--- src/rtl/cpu_branch_tracker.sv ---
// rtl/cpu_branch_tracker.sv - in-order branch prediction tracker feeding predictor updates
//
// Purpose: queues each fetched branch's prediction (pc, direction, target). When
// execute resolves the oldest branch, the head entry is popped, a predictor update
// is strobed, and a mispredict with the correct redirect PC is raised if needed.
//
// Ports:
//   clk, rst_n                     clock, synchronous active-low reset
//   push_valid/ready, push_*       fetch side: predicted branch entering the queue
//   resolve_valid, resolve_*       execute side: actual outcome of the oldest branch
//   flush                          external pipeline flush, clears the queue
//   update, update_addr/taken      registered predictor update strobe and payload
//   mispredict, redirect_pc        registered fetch redirect pulse and target
//   err                            registered protocol-violation pulse
//   count                          entries currently queued
module cpu_branch_tracker #(
    parameter int XLEN        = 32,
    parameter int DEPTH_WIDTH = 2,
    parameter int INSN_BYTES  = 4
) (
    input  logic                   clk,
    input  logic                   rst_n,
    input  logic                   push_valid,
    output logic                   push_ready,
    input  logic [XLEN-1:0]        push_pc,
    input  logic                   push_pred_taken,
    input  logic [XLEN-1:0]        push_pred_target,
    input  logic                   resolve_valid,
    input  logic [XLEN-1:0]        resolve_pc,
    input  logic                   resolve_taken,
    input  logic [XLEN-1:0]        resolve_target,
    input  logic                   flush,
    output logic                   update,
    output logic [XLEN-1:0]        update_addr,
    output logic                   update_taken,
    output logic                   mispredict,
    output logic [XLEN-1:0]        redirect_pc,
    output logic                   err,
    output logic [DEPTH_WIDTH:0]   count
);

    localparam int DEPTH = 1 << DEPTH_WIDTH;
    localparam logic [DEPTH_WIDTH:0] FULL = {1'b1, {DEPTH_WIDTH{1'b0}}};

    logic [XLEN-1:0]        pc_mem  [DEPTH];
    logic [XLEN-1:0]        tgt_mem [DEPTH];
    logic [DEPTH-1:0]       taken_mem;

    logic [DEPTH_WIDTH-1:0] head_q, tail_q;
    logic [DEPTH_WIDTH:0]   count_q;
    logic                   update_q, update_taken_q, mispredict_q, err_q;
    logic [XLEN-1:0]        update_addr_q, redirect_pc_q;

    logic                   push_fire, res_fire, res_empty;
    logic                   head_match, dir_wrong, tgt_wrong, mispred_d;
    logic [XLEN-1:0]        head_pc, redirect_d;

    assign push_ready = (count_q != FULL);
    assign count      = count_q;

    assign push_fire  = push_valid && push_ready;
    assign res_fire   = resolve_valid && (count_q != '0);
    assign res_empty  = resolve_valid && (count_q == '0);

    assign head_pc    = pc_mem[head_q];
    assign head_match = (head_pc == resolve_pc);
    assign dir_wrong  = (taken_mem[head_q] != resolve_taken);
    // Target only matters when both prediction and outcome say taken.
    assign tgt_wrong  = taken_mem[head_q] && resolve_taken && (tgt_mem[head_q] != resolve_target);
    // A PC mismatch means the queue is out of sync with execute: treat as mispredict too.
    assign mispred_d  = res_fire && (!head_match || dir_wrong || tgt_wrong);
    assign redirect_d = resolve_taken ? resolve_target : (resolve_pc + XLEN'(INSN_BYTES));

    // Payload storage needs no reset: entries are only read when count marks them valid.
    always_ff @(posedge clk) begin
        if (push_fire) begin
            pc_mem[tail_q]    <= push_pc;
            tgt_mem[tail_q]   <= push_pred_target;
            taken_mem[tail_q] <= push_pred_taken;
        end
    end

    always_ff @(posedge clk) begin
        if (!rst_n) begin
            head_q         <= '0;
            tail_q         <= '0;
            count_q        <= '0;
            update_q       <= 1'b0;
            update_addr_q  <= '0;
            update_taken_q <= 1'b0;
            mispredict_q   <= 1'b0;
            redirect_pc_q  <= '0;
            err_q          <= 1'b0;
        end else if (flush) begin
            head_q       <= '0;
            tail_q       <= '0;
            count_q      <= '0;
            update_q     <= 1'b0;
            mispredict_q <= 1'b0;
            err_q        <= 1'b0;
        end else begin
            update_q     <= res_fire && head_match;
            mispredict_q <= mispred_d;
            err_q        <= res_empty || (res_fire && !head_match);
            if (res_fire && head_match) begin
                update_addr_q  <= head_pc;
                update_taken_q <= resolve_taken;
            end
            if (mispred_d) begin
                redirect_pc_q <= redirect_d;
            end
            // Everything younger than a mispredicted branch is wrong-path: drop it all,
            // including a push arriving in the same cycle.
            if (mispred_d) begin
                head_q  <= '0;
                tail_q  <= '0;
                count_q <= '0;
            end else begin
                if (push_fire) tail_q <= tail_q + 1'b1;
                if (res_fire)  head_q <= head_q + 1'b1;
                case ({push_fire, res_fire})
                    2'b10:   count_q <= count_q + 1'b1;
                    2'b01:   count_q <= count_q - 1'b1;
                    default: count_q <= count_q;
                endcase
            end
        end
    end

    assign update       = update_q;
    assign update_addr  = update_addr_q;
    assign update_taken = update_taken_q;
    assign mispredict   = mispredict_q;
    assign redirect_pc  = redirect_pc_q;
    assign err          = err_q;

endmodule

--- config.mk ---
export PLATFORM = ihp-sg13g2
export DESIGN_NAME = cpu_branch_tracker
export DESIGN_NICKNAME = d
export VERILOG_FILES = /design/src/rtl/cpu_branch_tracker.sv
export SDC_FILE = /design/constraint.sdc
export NUM_CORES = 1
export LEC_CHECK = 0
export BUFFER_PORTS_ARGS = -buffer_cell sg13g2_buf_1
export CELL_PAD_IN_SITES_DETAIL_PLACEMENT = 0
export CELL_PAD_IN_SITES_GLOBAL_PLACEMENT = 1
export CORE_UTILIZATION = 30
export DETAILED_ROUTE_END_ITERATION = 8
export GPL_ROUTABILITY_DRIVEN = 0
export PLACE_DENSITY = 0.6
export SYNTH_ARGS = -nofsm -noshare
export SYNTH_HDL_FRONTEND = slang
export SYNTH_SLANG_ARGS = --single-unit
--- constraint.sdc ---
create_clock -name clk -period 1.95 [get_ports clk]
set_input_delay 0.195 -clock clk [delete_from_list [all_inputs] [get_ports clk]]
set_output_delay 0.195 -clock clk [all_outputs]
set_load 0.02 [all_outputs]
## After elaboration in Yosys (flattened, before gate mapping)

Memories as Yosys holds them, arrays and structs flattened. A register that Yosys moved wholly into a read port is not among the register bits.
Cells that the tools add are included.

| storage, ports and cells | value |
|---|---|
| output and inout port bits | 72 |
| register bits | 79 |
| memory bits (writable) | 256 |
| input port bits | 135 |
| memories | 2 |
| logic and storage cells | 61 |

| operators by class | value |
|---|---|
| mux-type cells | 13 |
| add/sub/neg operators | 5 |
| equality and inequality tests | 6 |
| magnitude comparators | 3 |
| reduce and logical (&&, ||, !) cells | 20 |
| bitwise operators | 2 |

Memories:

| memory | words | width | read ports | clocked after memory_dff | write ports | RTL line | source |
|---|---|---|---|---|---|---|---|
| pc_mem | 4 | 32 | 1 | 1 | 1 | 45 | `logic [XLEN-1:0] pc_mem [DEPTH];` |
| tgt_mem | 4 | 32 | 1 | 1 | 1 | 46 | `logic [XLEN-1:0] tgt_mem [DEPTH];` |

Operators by type and width:

| kind | count |
|---|---|
| adder 32 x 3 -> 32 bit (second input constant) | 1 |
| == test 32 bit | 1 |
| 2-to-1 mux 32 bit | 1 |
| != test 32 bit | 1 |
| logical AND 1 bit | 9 |
| 2-to-1 mux 2 bit | 4 |
| < comparator 2 x 3 -> 1 bit (second input constant) | 2 |
| one-hot mux 3 bit (2 select lines) | 1 |
| adder 2 x 1 -> 2 bit (second input constant) | 2 |
| bitwise mux 4 bit | 1 |
| 2-to-1 mux 1 bit | 4 |
| AND reduction 2 bit | 2 |
| adder 3 x 1 -> 3 bit (second input constant) | 1 |
| logical NOT 3 bit | 1 |
| logical OR 1 bit | 3 |
| != test 3 bit (second input constant) | 1 |
| nonzero test 3 bit | 1 |
| OR reduction 3 bit | 1 |
| subtractor 3 x 1 -> 3 bit (second input constant) | 1 |
| binary-select mux 1 bit (select 2 bit) | 1 |
| demux 1 bit (select 2 bit) | 1 |
| == test 2 x 1 -> 1 bit (second input constant) | 1 |
| == test 2 bit (second input constant) | 1 |
| >= comparator 2 x 1 -> 1 bit (second input constant) | 1 |
| other kinds (5) | 6 |

## Logic depth before layout (Yosys ltp)

Gate-level depths: netlist (run 1).

| logic depth | value |
|---|---|
| word-level depth | 8 |
| mapped depth | 14 |
| gate-level depth less buffers | 8 |

## Worst setup path before layout (run 1)

OpenSTA, ideal clock, no wires.

| timing path | value |
|---|---|
| path kind | reg2reg |
| start | register with a tool-made name |
| end | register redirect_pc_q[10] (netlist: redirect_pc[10]) |
| stages on the path, launching flop included | 14 |
| slack | 0.155 ns |
| data arrival time | 1.667 ns |
| data required time | 1.822 ns |
| path buffers | 5 |
| period minus slack after synthesis | 1.795 ns |
| library setup time | 0.128 ns |
| cells stage by stage | dfrbpq_1 buf_8 buf_16 buf_16 mux4_1 xnor2_1 nand4_1 or4_1 nor4_2 and3_1 buf_8 buf_16 o21ai_1 a21oi_2 |

RTL lines:

| what | RTL line | source |
|---|---|---|
| end signal: assignment | 110 | `redirect_pc_q <= redirect_d;` |
| end: declaration | 52 | `logic [XLEN-1:0] update_addr_q, redirect_pc_q;` |

==> tab_implementation.tex, run 1 <==
\begin{tabular}{lr}
\hline
Metric & Value \\
\hline
\multicolumn{2}{l}{\textbf{Status}} \\
Run status & complete, but fails checks \\
Violations in the final reports & setup timing \\
\multicolumn{2}{l}{\textbf{Routing}} \\
Total Metal3 wirelength after detailed routing & 43200 um \\
Routed Antenna Nets & 0 \\
Total DRC errors in the routed layout & 0 \\
Average wire per cell in the routed design & 37.7 um \\
Via density per instance & 5.65 \\
Wl on Metal2 & 32900 um \\
Number of optimization iterations in the first detailed-route pass & 4 \\
Starting DRT DRC Count & 405 \\
DR WL Metal4 & 390 um \\
Via count & 11.5k \\
Total wirelength of the detailed-routed design & 76500 um \\
\multicolumn{2}{l}{\textbf{Clocking}} \\
Root buf cell & sg13g2\_buf\_16 \\
Bufs on Longest Clock Path & 3 \\
Clock-pin slew on the worst setup and hold paths & 0.03 ns \\
Clock buffers created by TritonCTS & 52 \\
Clock insertion delay at the later pin of the skew report & 0.29 ns \\
Number of H-tree branching levels & 3 \\
CTS tree & built \\
Hold-fix buffer count after cts & 0 \\
Clock sinks & 337 \\
\multicolumn{2}{l}{\textbf{Timing}} \\
Minimum clock period & 2.27 ns \\
Max-fanout violation count & 0 \\
Timing-limited maximum frequency & 0.440 GHz \\
Clock tree skew after final layout & 0.0112 ns \\
Worst-case headroom to the max-slew limit & 0.850 \\
Final number of max-transition violations & 0 \\
Slew at the pin closest to its max-slew limit & 0.375 ns \\
Minimum setup slack in the final design & -0.325 ns \\
RSZ-0062 raised after global routing & true \\
Final Hold Violating Endpoints & 0 \\
Setup-failing EPs final & 77 \\
Fin crit share & 1.17 \\
\multicolumn{2}{l}{\textbf{Synthesis}} \\
Gate count after technology mapping & 1282 \\
Total number of yosys warnings & 1 \\
Flip-flop cell with the highest count after synthesis & sg13g2\_dfrbpq\_1 \\
Part of the Yosys area used for sequential elements & 0.544 \\
Yosys top cell area share & 0.544 \\
Top cells by area in the synthesized netlist & sg13g2\_dfrbpq\_1 (54\%), sg13g2\_mux2\_1 (17\%), sg13g2\_mux4\_1 (7.4\%) \\
Syn Std Cell Area & 30400 um2 \\
Yosys cell types & 37 \\
Flip-flop and latch count after synthesis & 337 \\
Synthesized area per cell & 23.7 um2 \\
Cell type contributing the most total cell area after synthesis & sg13g2\_dfrbpq\_1 \\
\multicolumn{2}{l}{\textbf{Global routing}} \\
Number of global-route vias before repair & 13.0k \\
Number of antenna violations at the first check in global routing & 5 \\
GRT Total Usage & 0.0794 \\
Largest net degree at the start of global routing & 9 \\
Total grt overflow & 0 \\
First-pass GRT wire length & 109000 um \\
\multicolumn{2}{l}{\textbf{Die}} \\
Number of top-level design ports & 207 \\
Die Footprint & 125000 um2 \\
Area of the placeable core & 99700 um2 \\
Std-Cell Rows & 83 \\
Die height & 353 um \\
Initial Utilization & 0.305 \\
Die extent in x & 353 um \\
Tap cell count & 0 \\
\multicolumn{2}{l}{\textbf{Critical path}} \\
Termination of the worst setup path & redirect\_pc[31] \\
WS Path Type & reg -> reg \\
Critical register-to-register path endpoint & redirect\_pc[31] \\
CP startpoint kind & flop \\
Worst setup slack for register-to-register paths & -0.32 ns \\
Count of cells along the worst register-to-register path & 14 \\
Arrival @ worst endpoint & 2.45 ns \\
Endpoint class of the critical path & flop \\
Required time at the worst-slack endpoint & 2.12 ns \\
Top fanout value on the critical path & 7 \\
\multicolumn{2}{l}{\textbf{Run}} \\
Total of max-cap violations & 0 \\
\multicolumn{2}{l}{\textbf{Min path}} \\
Number of cells on the worst hold path & 2 \\
Class of the tightest hold or removal check & in -> reg \\
\multicolumn{2}{l}{\textbf{Place}} \\
Placed Cells & 1949 \\
Setup slack after placement & -0.399 ns \\
Number of port buffers & 206 \\
Post-DP HPWL & 62200 um \\
\multicolumn{2}{l}{\textbf{Power and ir drop}} \\
Worst VDD drop & 5550 uV \\
P per Cell Area & 480 nW/um2 \\
Static Leak & 4040 nW \\
\multicolumn{2}{l}{\textbf{Finish}} \\
Antenna Cells & 0 \\
Post-route insts no fill & 2030 \\
Total Nets Final & 2160 \\
Layout Area Growth over Synthesis & 28.9\% \\
Ratio of cells with drive above 1 in the final layout & 0.125 \\
\hline
\end{tabular}
## cells in the final DEF (no fill, tap or decap), types with 8 or more instances in the layout
cell / n
sg13g2_buf_8: 40
sg13g2_nand3_1: 65
sg13g2_nand2_2: 21
sg13g2_dfrbpq_1: 336
sg13g2_mux4_1: 59
sg13g2_a21oi_1: 18
sg13g2_tiehi: 337
sg13g2_nor3_1: 8
sg13g2_a21oi_2: 47
sg13g2_o21ai_1: 62
sg13g2_xor2_1: 24
sg13g2_xnor2_1: 67
sg13g2_buf_16: 74
sg13g2_nand2b_1: 12
sg13g2_mux2_1: 288
sg13g2_inv_1: 16
sg13g2_nand4_1: 20
sg13g2_buf_1: 353
sg13g2_nand2_1: 53
sg13g2_nor2_1: 18
sg13g2_buf_4: 11
sg13g2_and2_1: 15
sg13g2_buf_2: 37
sg13g2_nor3_2: 11
## cell type report
cell class	instances	area, um2
clock buffers	58	2630
inverters	15	81.6
flip-flops and latches	337	16500
repair buffers	457	4730
multi-input cells	825	12700
tie cells	337	2450
clock inverters	1	5.44
fillers	6034	60500
## per-stage QoR
step / setup TNS (ns) / utilization / hold WS [ns] / instance area (um2) / total power, mW
after floorplan: 0 / - / 0.299 / 32800 / 11.7
after global placement: -23.00 / 0.355 / 0.292 / 35400 / 12.3
after detailed placement: -24.30 / 0.355 / 0.288 / 35400 / 12.3
after CTS: -18.33 / 0.385 / 0.0836 / 38400 / 18.9
after global routing: -25.53 / 0.393 / 0.0777 / 39100 / 19.4
final: -18.63 / 0.393 / 0.135 / 39100 / 18.8
## per-layer routing
| metal | part of all wire | global-route usage | vias up |
|---|---|---|---|
| Metal4 | 0.0051 | 0 | 14 |
| Metal1 | - | - | 6103 |
| Metal5 | 0.0012 | 0 | - |
| Metal2 | 0.43 | 0.152 | 5276 |
| Metal3 | 0.56 | 0.163 | 84 |
## critical path, cell delays in order (launching register included)
cell and delay [ns]:
sg13g2_dfrbpq_2 0.19, sg13g2_buf_8 0.09, sg13g2_buf_8 0.08, sg13g2_buf_16 0.07, sg13g2_buf_1 0.09, sg13g2_mux4_1 0.26
sg13g2_xnor2_1 0.21, sg13g2_nand4_1 0.21, sg13g2_nor4_2 0.18, sg13g2_and2_2 0.16, sg13g2_buf_8 0.08, sg13g2_and3_2 0.25
sg13g2_buf_8 0.12, sg13g2_nor2_2 0.04, sg13g2_mux2_1 0.13
## state kept, by name, indices dropped and copies added, names as in the netlist, named ones only
name	flops
mispredict	1
update_addr	32
count	3
tail_q	2
taken_mem	4
update	1
redirect_pc	32
head_q	2
update_taken	1
err	1
tgt_mem	128
pc_mem	128
## synthesized netlist by cell type (2+ instances only)
cell type,n
sg13g2_and3_1,3
sg13g2_nor3_2,3
sg13g2_buf_8,10
sg13g2_xnor2_1,67
sg13g2_a221oi_1,4
sg13g2_a22oi_1,3
sg13g2_nor2b_1,4
sg13g2_buf_2,14
sg13g2_inv_1,15
sg13g2_nor4_2,6
sg13g2_buf_4,13
sg13g2_xor2_1,24
sg13g2_or4_1,3
sg13g2_mux4_1,59
sg13g2_nor3_1,16
sg13g2_a21oi_1,37
sg13g2_nand2_2,2
sg13g2_a21oi_2,28
sg13g2_nand4_1,20
sg13g2_or2_1,5
sg13g2_nor2_1,20
sg13g2_o21ai_1,62
sg13g2_mux2_1,288
sg13g2_nand2b_1,12
sg13g2_and2_1,16
sg13g2_dfrbpq_1,337
sg13g2_buf_1,61
sg13g2_buf_16,6
sg13g2_nand2_1,72
sg13g2_nand3_1,65
## how the worst min path moves through the flow
| stage | startpoint | slack, ns | endpoint |
|---|---|---|---|
| after floorplan | tgt_mem[0][1] | 0.30 | tgt_mem[0][1] |
| after global placement | update_addr[4] | 0.29 | update_addr[4] |
| after detailed placement | update_addr[17] | 0.29 | update_addr[17] |
| after CTS | push_pred_taken | 0.08 | taken_mem[1] |
| after global routing | push_pred_taken | 0.08 | taken_mem[3] |
| final | push_pred_taken | 0.14 | taken_mem[1] |
## kinds of logic after synthesis
| logic type | share of synthesized area |
|---|---|
| XOR/XNOR | 0.0435 |
| other | 0.000239 |
| AO/OA/AOI/OAI | 0.0468 |
| flip-flops | 0.544 |
| multiplexers | 0.246 |
| AND/OR/NAND/NOR | 0.0753 |
| buffers and inverters | 0.0444 |
## where the power goes
| group | internal [mW] | switching [mW] |
|---|---|---|
| sequential | 10.4 | 0.293 |
| combinational | 0.825 | 0.718 |
| clock | 4.32 | 2.21 |
## repair_timing
item / CTS / global route
resized for setup: 49 / 63
gates cloned: 0 / 0
pin swaps: 63 / 44
setup buffers: 8 / 17
setup endpoints to repair: 77 / 77
Power figures use the tool's default switching activity.
==> run 2, diff against run 1 <==
--- a/config.mk
+++ b/config.mk
@@ -5,13 +5,14 @@
 export SDC_FILE = /design/constraint.sdc
 export NUM_CORES = 1
 export LEC_CHECK = 0
+export ABC_AREA = 1
 export BUFFER_PORTS_ARGS = -buffer_cell sg13g2_buf_1
 export CELL_PAD_IN_SITES_DETAIL_PLACEMENT = 0
 export CELL_PAD_IN_SITES_GLOBAL_PLACEMENT = 1
 export CORE_UTILIZATION = 30
 export DETAILED_ROUTE_END_ITERATION = 8
 export GPL_ROUTABILITY_DRIVEN = 0
-export PLACE_DENSITY = 0.6
+export PLACE_DENSITY = 0.63
 export SYNTH_ARGS = -nofsm -noshare
 export SYNTH_HDL_FRONTEND = slang
 export SYNTH_SLANG_ARGS = --single-unit
==> run 2 against run 1 <==
The run still ends with setup timing unresolved. Highest routed layer unchanged. Hold slack worse by 0.028 ns. Register-to-register slack got worse by 0.03 ns. Sequential share of layout area decreased by 1.5 points. Critical path depth is 4 higher. Global-route usage up 0.45 points. Core utilization increased by 1.7 points. Area after synthesis shrank 1.2%. Clock skew increased by 0.0095 ns. Via count rose by 34%.
==> tab_implementation.tex, run 2 <==
\begin{tabular}{lr}
\hline
Metric & Value \\
\hline
\multicolumn{2}{l}{\textbf{Status}} \\
Run status & complete, but fails checks \\
Violations in the final reports & setup timing \\
\multicolumn{2}{l}{\textbf{Routing}} \\
DR WL Metal4 & 1490 um (+280\%) \\
Average wire per cell in the routed design & 28.1 um (-25\%) \\
Via count & 15.4k (+34\%) \\
Number of optimization iterations in the first detailed-route pass & 5 (+1) \\
Wl on Metal2 & 36000 um (+9.4\%) \\
Starting DRT DRC Count & 538 (+33\%) \\
Total wirelength of the detailed-routed design & 80600 um (+5.3\%) \\
Total Metal3 wirelength after detailed routing & 43100 um (-0.13\%) \\
Total DRC errors in the routed layout & 0 (unchanged) \\
Routed Antenna Nets & 0 (unchanged) \\
Via density per instance & 5.38 (-4.9\%) \\
\multicolumn{2}{l}{\textbf{Min path}} \\
Class of the tightest hold or removal check & in -> reg \\
Worst Hold Launch & resolve\_valid \\
\multicolumn{2}{l}{\textbf{Power and ir drop}} \\
Total power after layout & 18.8 mW (-0.14\%) \\
Static Leak & 3870 nW (-4.4\%) \\
Worst VDD drop & 9980 uV (+80\%) \\
P per Cell Area & 463 nW/um2 (-3.6\%) \\
\multicolumn{2}{l}{\textbf{Timing}} \\
RSZ-0062 raised after global routing & true \\
Worst-case headroom to the max-slew limit & 0.901 (+0.0502) \\
Setup-failing EPs final & 77 (unchanged) \\
Max-fanout violation count & 0 (unchanged) \\
Minimum setup slack in the final design & -0.351 ns (-0.0259 ns) \\
Minimum clock period & 2.30 ns (+0.0259 ns) \\
Slew at the pin closest to its max-slew limit & 0.249 ns (-0.126 ns) \\
Final number of max-transition violations & 0 (unchanged) \\
Final-layout setup total negative slack & -22.05 ns (-3.42 ns) \\
Fin crit share & 1.18 (+0.0133) \\
Clock tree skew after final layout & 0.0207 ns (+0.00948 ns) \\
Final Hold Violating Endpoints & 0 (unchanged) \\
Timing-limited maximum frequency & 0.435 GHz (-1.1\%) \\
\multicolumn{2}{l}{\textbf{Die}} \\
Tap cell count & 0 (unchanged) \\
Initial Utilization & 0.303 (-0.00188) \\
Die Footprint & 123000 um2 (-1.1\%) \\
Area of the placeable core & 99100 um2 (-0.60\%) \\
Die extent in x & 351 um (-0.55\%) \\
Number of top-level design ports & 207 (unchanged) \\
Std-Cell Rows & 83 (unchanged) \\
Die height & 351 um (-0.55\%) \\
\multicolumn{2}{l}{\textbf{Synthesis}} \\
Yosys cell types & 32 (-14\%) \\
Synthesized area per cell & 15.2 um2 (-36\%) \\
Total number of yosys warnings & 1 (unchanged) \\
Yosys top cell area share & 0.550 (+0.00671) \\
Top cells by area in the synthesized netlist & sg13g2\_dfrbpq\_1 (55\%), sg13g2\_o21ai\_1 (11\%), sg13g2\_a21oi\_1 (9.3\%) \\
Flip-flop cell with the highest count after synthesis & sg13g2\_dfrbpq\_1 \\
Flip-flop and latch count after synthesis & 337 (unchanged) \\
Most used standard cell by instance count after synthesis & sg13g2\_o21ai\_1 \\
Syn Std Cell Area & 30000 um2 (-1.2\%) \\
Gate count after technology mapping & 1968 (+54\%) \\
Top post-synthesis cells by count & sg13g2\_o21ai\_1 (368), sg13g2\_dfrbpq\_1 (337), sg13g2\_nand2\_1 (319) \\
Cell type contributing the most total cell area after synthesis & sg13g2\_dfrbpq\_1 \\
Part of the Yosys area used for sequential elements & 0.550 (+0.00671) \\
\multicolumn{2}{l}{\textbf{Global routing}} \\
Largest net degree at the start of global routing & 9 (unchanged) \\
Number of antenna violations at the first check in global routing & 0 (-5) \\
Number of global-route vias before repair & 16.2k (+25\%) \\
GRT Total Usage & 0.0839 (+0.00448) \\
Total grt overflow & 0 (unchanged) \\
First-pass GRT wire length & 118000 um (+8.4\%) \\
\multicolumn{2}{l}{\textbf{Clocking}} \\
Number of H-tree branching levels & 3 (unchanged) \\
Clock sinks & 337 (unchanged) \\
Bufs on Longest Clock Path & 3 (unchanged) \\
Clock-pin slew on the worst setup and hold paths & 0.03 ns (about the same) \\
Clock insertion delay at the later pin of the skew report & 0.30 ns (about the same) \\
Root buf cell & sg13g2\_buf\_16 \\
CTS tree & built \\
Clock buffers created by TritonCTS & 52 (unchanged) \\
Hold-fix buffer count after cts & 0 (unchanged) \\
\multicolumn{2}{l}{\textbf{Finish}} \\
Ratio of cells with drive above 1 in the final layout & 0.100 (-0.0249) \\
Reg area & 16500 um2 (about the same) \\
Antenna Cells & 0 (unchanged) \\
Total Nets Final & 2994 (+39\%) \\
Most frequent cells in the layout & sg13g2\_buf\_1 (489), sg13g2\_o21ai\_1 (368), sg13g2\_tiehi (337) \\
Layout Area Growth over Synthesis & 35.2\% \\
Largest registers & pc\_mem x128, tgt\_mem x128 \\
Leading cell type in the layout, fill and taps excluded & sg13g2\_buf\_1 \\
Multi-input gate area in the final layout & 11600 um2 (-9.2\%) \\
Filler Cell Count & 6276 (+4.0\%) \\
\multicolumn{2}{l}{\textbf{Critical path}} \\
Critical path's slowest cell & sg13g2\_dfrbpq\_2 \\
Top fanout value on the critical path & 8 (+1) \\
Arrival @ worst endpoint & 2.48 ns (+0.03 ns) \\
Required time at the worst-slack endpoint & 2.13 ns (about the same) \\
Crit path cell chain & buf\_8 > buf\_4 > buf\_2 > buf\_1 > o21ai\_1 > nand2\_1 > buf\_4 > xnor2\_1 > nand4\_1 > nor4\_2 > and2\_2 > buf\_2 > nand2\_2 > nor3\_2 > buf\_8 > buf\_2 > buf\_8 > a21oi\_1 \\
Top cell family by delay on the critical path & buffers and inverters \\
WS Path Type & reg -> reg \\
Crit-path max cell delay & 0.25 ns (about the same) \\
CP startpoint kind & flop \\
Endpoint class of the critical path & flop \\
Number of buffer and inverter instances along the worst setup path & 9 (+3) \\
\multicolumn{2}{l}{\textbf{Place}} \\
Post-DP HPWL & 65500 um (+5.2\%) \\
Number of port buffers & 206 (unchanged) \\
\multicolumn{2}{l}{\textbf{Run}} \\
Total of max-cap violations & 0 (unchanged) \\
\hline
\end{tabular}
run 2: changes by cell type in the layout (fill, tap and decap cells not counted), moves of 14 or more:
cell / delta
sg13g2_buf_2: +17
sg13g2_nor2_1: +84
sg13g2_nand2_1: +241
sg13g2_mux2_1: -285
sg13g2_buf_8: +18
sg13g2_buf_1: +136
sg13g2_inv_1: +206
sg13g2_a21oi_2: -25
sg13g2_mux4_1: -59
sg13g2_nand3_1: -39
sg13g2_a21oi_1: +270
sg13g2_xnor2_1: -37
sg13g2_buf_4: +14
sg13g2_o21ai_1: +306
run 2: routing by layer:
layer | global-route usage | vias to the layer above | share of wire
Metal1 | - | 8216 | -
Metal2 | 0.171 | 7000 | 0.45
Metal3 | 0.163 | 175 | 0.54
Metal4 | 0.00109 | 4 | 0.018
Metal5 | 0 | - | 0.00016
run 2: path summary, 6_finish.rpt:
kind                     end  slack [ns]  cells after the start
min reg2reg     pc_mem[0][6]        0.29                      2
max          update_addr[30]       -0.35                     18
max reg2reg  update_addr[30]       -0.35                     18
min                      err        0.11                      3
run 2: logic make-up (layout without fill, tap and decap cells):
logic type	count (synthesis)	count (layout)	share of synthesized area
AND/OR/NAND/NOR	527	527	0.137
multiplexers	3	3	0.00181
XOR/XNOR	43	43	0.0208
buffers and inverters	359	919	0.0759
AO/OA/AOI/OAI	698	698	0.214
flip-flops	337	337	0.550
other	1	337	0.000242
run 2: worst register-to-register path, stage by stage (launching register included):
cell and delay, ns:
sg13g2_dfrbpq_2 0.25, sg13g2_buf_8 0.11, sg13g2_buf_4 0.11, sg13g2_buf_2 0.12, sg13g2_buf_1 0.10, sg13g2_o21ai_1 0.07
sg13g2_nand2_1 0.05, sg13g2_buf_4 0.10, sg13g2_xnor2_1 0.08, sg13g2_nand4_1 0.21, sg13g2_nor4_2 0.18, sg13g2_and2_2 0.17
sg13g2_buf_2 0.09, sg13g2_nand2_2 0.05, sg13g2_nor3_2 0.13, sg13g2_buf_8 0.14, sg13g2_buf_2 0.10, sg13g2_buf_8 0.07
sg13g2_a21oi_1 0.06
run 2: stage by stage:
| step | utilization | worst slack [ns] | cells | hold WS [ns] | cell area [um2] |
|---|---|---|---|---|---|
| finish | 0.409 | -0.351 | 2864 | 0.107 | 40600 |
| floorplan | - | -0.382 | 2304 | 0.253 | 32500 |
| CTS | 0.402 | -0.313 | 2852 | 0.0618 | 39800 |
| global route | 0.409 | -0.504 | 2864 | 0.0299 | 40600 |
| detailed placement | 0.369 | -0.663 | 2779 | 0.281 | 36600 |
| global placement | 0.369 | -0.653 | 2778 | 0.278 | 36600 |
run 2: layout make-up:
type	count	area share
clock buffer	58	0.0649
clock inverter	1	0.000134
inverter	226	0.0307
multi-input combinational	1271	0.286
sequential	337	0.407
tie	337	0.0603
timing repair buffer	634	0.151
run 2: repair_timing:
item	4_1_cts	5_1_grt
pin swaps	31	27
setup endpoints to repair	77	89
setup buffers	14	15
gates resized for setup	93	91
endpoints found under the hold margin	0	0
run 2: power by group:
part	total [mW]	internal, mW	switching, mW
Sequential	10.6	10.4	0.256
Combinational	1.63	0.647	0.987
Clock	6.52	4.32	2.20
==> run 3, diff against run 2 <==
--- a/config.mk
+++ b/config.mk
@@ -13,6 +13,7 @@
 export DETAILED_ROUTE_END_ITERATION = 8
 export GPL_ROUTABILITY_DRIVEN = 0
 export PLACE_DENSITY = 0.63
+export SETUP_SLACK_MARGIN = 0.02
 export SYNTH_ARGS = -nofsm -noshare
 export SYNTH_HDL_FRONTEND = slang
 export SYNTH_SLANG_ARGS = --single-unit
==> run 3 against run 2 <==
The run still ends with setup timing unresolved. Core utilization up 0.42 points. Sequential power about the same. Total power about the same. Die area unchanged. Largest power group unchanged. Highest routed layer unchanged.
==> tab_implementation.tex, run 3 (synthesized netlist as in run 2, its figures left out) <==
\begin{tabular}{lr}
\hline
Metric & Value \\
\hline
\multicolumn{2}{l}{\textbf{Status}} \\
Run status & complete, but fails checks \\
Violations in the final reports & setup timing \\
\multicolumn{2}{l}{\textbf{Finish}} \\
Filler Cell Count & 6282 (+0.096\%) \\
Layout Area Growth over Synthesis & 36.6\% \\
Reg area & 16500 um2 (unchanged) \\
Most frequent cells in the layout & sg13g2\_buf\_1 (454), sg13g2\_o21ai\_1 (368), sg13g2\_tiehi (337) \\
Ratio of cells with drive above 1 in the final layout & 0.113 (+0.0130) \\
Area of all placed cells without fillers & 41000 um2 (+1.0\%) \\
Multi-input gate area in the final layout & 11800 um2 (+1.8\%) \\
Largest registers & pc\_mem x128, tgt\_mem x128 \\
Leading cell type in the layout, fill and taps excluded & sg13g2\_buf\_1 \\
Total Nets Final & 2947 (-1.6\%) \\
Antenna Cells & 0 (unchanged) \\
\multicolumn{2}{l}{\textbf{Routing}} \\
Via count & 15.2k (-1.3\%) \\
Routed Antenna Nets & 0 (unchanged) \\
Starting DRT DRC Count & 632 (+17\%) \\
Total wirelength of the detailed-routed design & 80600 um (about the same) \\
Via density per instance & 5.39 (+0.36\%) \\
DR WL Metal4 & 1110 um (-25\%) \\
Total DRC errors in the routed layout & 0 (unchanged) \\
Number of optimization iterations in the first detailed-route pass & 5 (unchanged) \\
Average wire per cell in the routed design & 28.6 um (+1.8\%) \\
Wl on Metal2 & 36000 um (+0.19\%) \\
Total Metal3 wirelength after detailed routing & 43500 um (+0.81\%) \\
\multicolumn{2}{l}{\textbf{Critical path}} \\
Number of buffer and inverter instances along the worst setup path & 7 (-2) \\
Arrival @ worst endpoint & 2.40 ns (-0.08 ns) \\
Crit path cell chain & buf\_16 > buf\_8 > buf\_8 > buf\_1 > o21ai\_1 > nand2\_1 > buf\_1 > a21oi\_1 > nand4\_1 > nor3\_1 > nand4\_1 > o21ai\_1 > a21oi\_2 > nand2\_2 > buf\_8 > buf\_8 > a21oi\_1 > a21oi\_2 > nor2\_1 \\
CP startpoint kind & flop \\
Cell repeated most along the worst path & sg13g2\_buf\_8 \\
Critical path's slowest cell & sg13g2\_dfrbpq\_2 \\
Endpoint class of the critical path & flop \\
Top fanout value on the critical path & 8 (unchanged) \\
Crit-path max cell delay & 0.20 ns (-0.05 ns) \\
WS Path Type & reg -> reg \\
Top cell family by delay on the critical path & simple AND/OR/NAND/NOR gates \\
Required time at the worst-slack endpoint & 2.11 ns (-0.02 ns) \\
\multicolumn{2}{l}{\textbf{Global routing}} \\
GRT Total Usage & 0.0837 (-0.000221) \\
Number of antenna violations at the first check in global routing & 0 (unchanged) \\
Largest net degree at the start of global routing & 9 (unchanged) \\
Number of global-route vias before repair & 16.0k (-1.3\%) \\
First-pass GRT wire length & 117000 um (-0.69\%) \\
Total grt overflow & 0 (unchanged) \\
\multicolumn{2}{l}{\textbf{Clocking}} \\
Root buf cell & sg13g2\_buf\_16 \\
CTS tree & built \\
Number of H-tree branching levels & 3 (unchanged) \\
Hold-fix buffer count after cts & 0 (unchanged) \\
Clock insertion delay at the later pin of the skew report & 0.29 ns (about the same) \\
Bufs on Longest Clock Path & 3 (unchanged) \\
Clock-pin slew on the worst setup and hold paths & 0.03 ns (about the same) \\
Clock buffers created by TritonCTS & 52 (unchanged) \\
Clock sinks & 337 (unchanged) \\
\multicolumn{2}{l}{\textbf{Power and ir drop}} \\
Clock Power Share & 0.348 (about the same) \\
Cell-internal power & 15.3 mW (about the same) \\
Switching part of the total power & 0.184 (+0.000984) \\
Portion of total power attributed to combinational logic & 0.086 (about the same) \\
Portion of total power attributed to sequential cells & 0.565 (about the same) \\
Total net switching power & 3.46 mW (+0.58\%) \\
Static Leak & 3850 nW (-0.36\%) \\
P per Cell Area & 459 nW/um2 (-0.97\%) \\
Worst VDD drop & 7330 uV (-27\%) \\
\multicolumn{2}{l}{\textbf{Die}} \\
Tap cell count & 0 (unchanged) \\
Die Footprint & 123000 um2 (unchanged) \\
Std-Cell Rows & 83 (unchanged) \\
Die height & 351 um (unchanged) \\
Number of top-level design ports & 207 (unchanged) \\
Area of the placeable core & 99100 um2 (unchanged) \\
Die extent in x & 351 um (unchanged) \\
Initial Utilization & 0.303 (unchanged) \\
\multicolumn{2}{l}{\textbf{Timing}} \\
Slew at the pin closest to its max-slew limit & 0.357 ns (+0.107 ns) \\
Final number of max-transition violations & 0 (unchanged) \\
Max-fanout violation count & 0 (unchanged) \\
Worst-case headroom to the max-slew limit & 0.858 (-0.0428) \\
Worst hold margin & 0.120 ns (+0.0131 ns) \\
Setup-failing EPs final & 75 (-2.6\%) \\
Final-layout setup total negative slack & -17.24 ns (+4.81 ns) \\
Timing-limited maximum frequency & 0.445 GHz (+2.4\%) \\
Clock tree skew after final layout & 0.0110 ns (-0.00974 ns) \\
Final Hold Violating Endpoints & 0 (unchanged) \\
Fin crit share & 1.15 (-0.0277) \\
Minimum clock period & 2.25 ns (-0.0540 ns) \\
RSZ-0062 raised after global routing & true \\
Minimum setup slack in the final design & -0.297 ns (+0.0540 ns) \\
\multicolumn{2}{l}{\textbf{Min path}} \\
Class of the tightest hold or removal check & in -> reg \\
\multicolumn{2}{l}{\textbf{Place}} \\
Cell Area, Placed & 36500 um2 (about the same) \\
Post-DP HPWL & 65100 um (-0.49\%) \\
Number of port buffers & 206 (unchanged) \\
Setup slack after placement & -0.554 ns (+0.109 ns) \\
\multicolumn{2}{l}{\textbf{Run}} \\
Total of max-cap violations & 0 (unchanged) \\
\hline
\end{tabular}
[run 3: cell types whose count changed in the layout (fill, tap and decap cells not counted), sizes merged]
cell,delta
buf,-47
[run 3: through the flow]
stage / std cells / power [mW] / utilization
floorplan: 2304 / 11.5 / -
global placement: 2732 / 12.2 / 0.369
detailed placement: 2733 / 12.2 / 0.369
CTS: 2805 / 18.8 / 0.406
global route: 2817 / 19.4 / 0.413
finish: 2817 / 18.8 / 0.413
[run 3: cell type report]
cell class,instances,area share
Timing Repair Buffer,587,0.155
Clock buffer,58,0.0642
Sequential cell,337,0.403
Clock inverter,1,0.000177
Tie cell,337,0.0597
Multi-Input combinational cell,1271,0.288
Inverter,226,0.0307
[run 3: repair_timing]
action	CTS	global route
setup buffers	13	13
cloned	0	0
setup endpoints to repair	77	77
resized for setup	127	84
pin swaps	27	38
[run 3: layer usage]
metal	GRT usage	up-vias	part of all wire
Metal1	-	8129	-
Metal2	0.171	6924	0.45
Metal3	0.163	142	0.54
Metal4	0.000580	2	0.014
Metal5	0	-	0.00050
[run 3: path summary, 6_finish.rpt]
check,from,end,slack [ns],depth (start not counted)
max,flop,redirect_pc[15],-0.30,19
min,resolve_valid,err,0.12,3
max reg2reg,flop,redirect_pc[15],-0.30,19
min reg2reg,pc_mem[2][11],pc_mem[2][11],0.29,2
[run 3: power by group through the flow]
| stage | Sequential [mW] | Combinational [mW] | Clock (mW) |
|---|---|---|---|
| floorplan | 10.6 | 0.877 | 0 |
| global placement | 10.7 | 1.50 | 0 |
| detailed placement | 10.7 | 1.52 | 0 |
| CTS | 10.6 | 1.58 | 6.61 |
| global route | 10.7 | 1.83 | 6.87 |
| finish | 10.6 | 1.62 | 6.55 |
[run 3: worst register-to-register path, stage delays in order, from the launching register on]
cell and delay, ns:
sg13g2_dfrbpq_2 0.20, sg13g2_buf_16 0.09, sg13g2_buf_8 0.10, sg13g2_buf_8 0.09
sg13g2_buf_1 0.08, sg13g2_o21ai_1 0.10, sg13g2_nand2_1 0.14, sg13g2_buf_1 0.10
sg13g2_a21oi_1 0.08, sg13g2_nand4_1 0.14, sg13g2_nor3_1 0.14, sg13g2_nand4_1 0.15
sg13g2_o21ai_1 0.13, sg13g2_a21oi_2 0.11, sg13g2_nand2_2 0.12, sg13g2_buf_8 0.12
sg13g2_buf_8 0.07, sg13g2_a21oi_1 0.05, sg13g2_a21oi_2 0.08, sg13g2_nor2_1 0.04
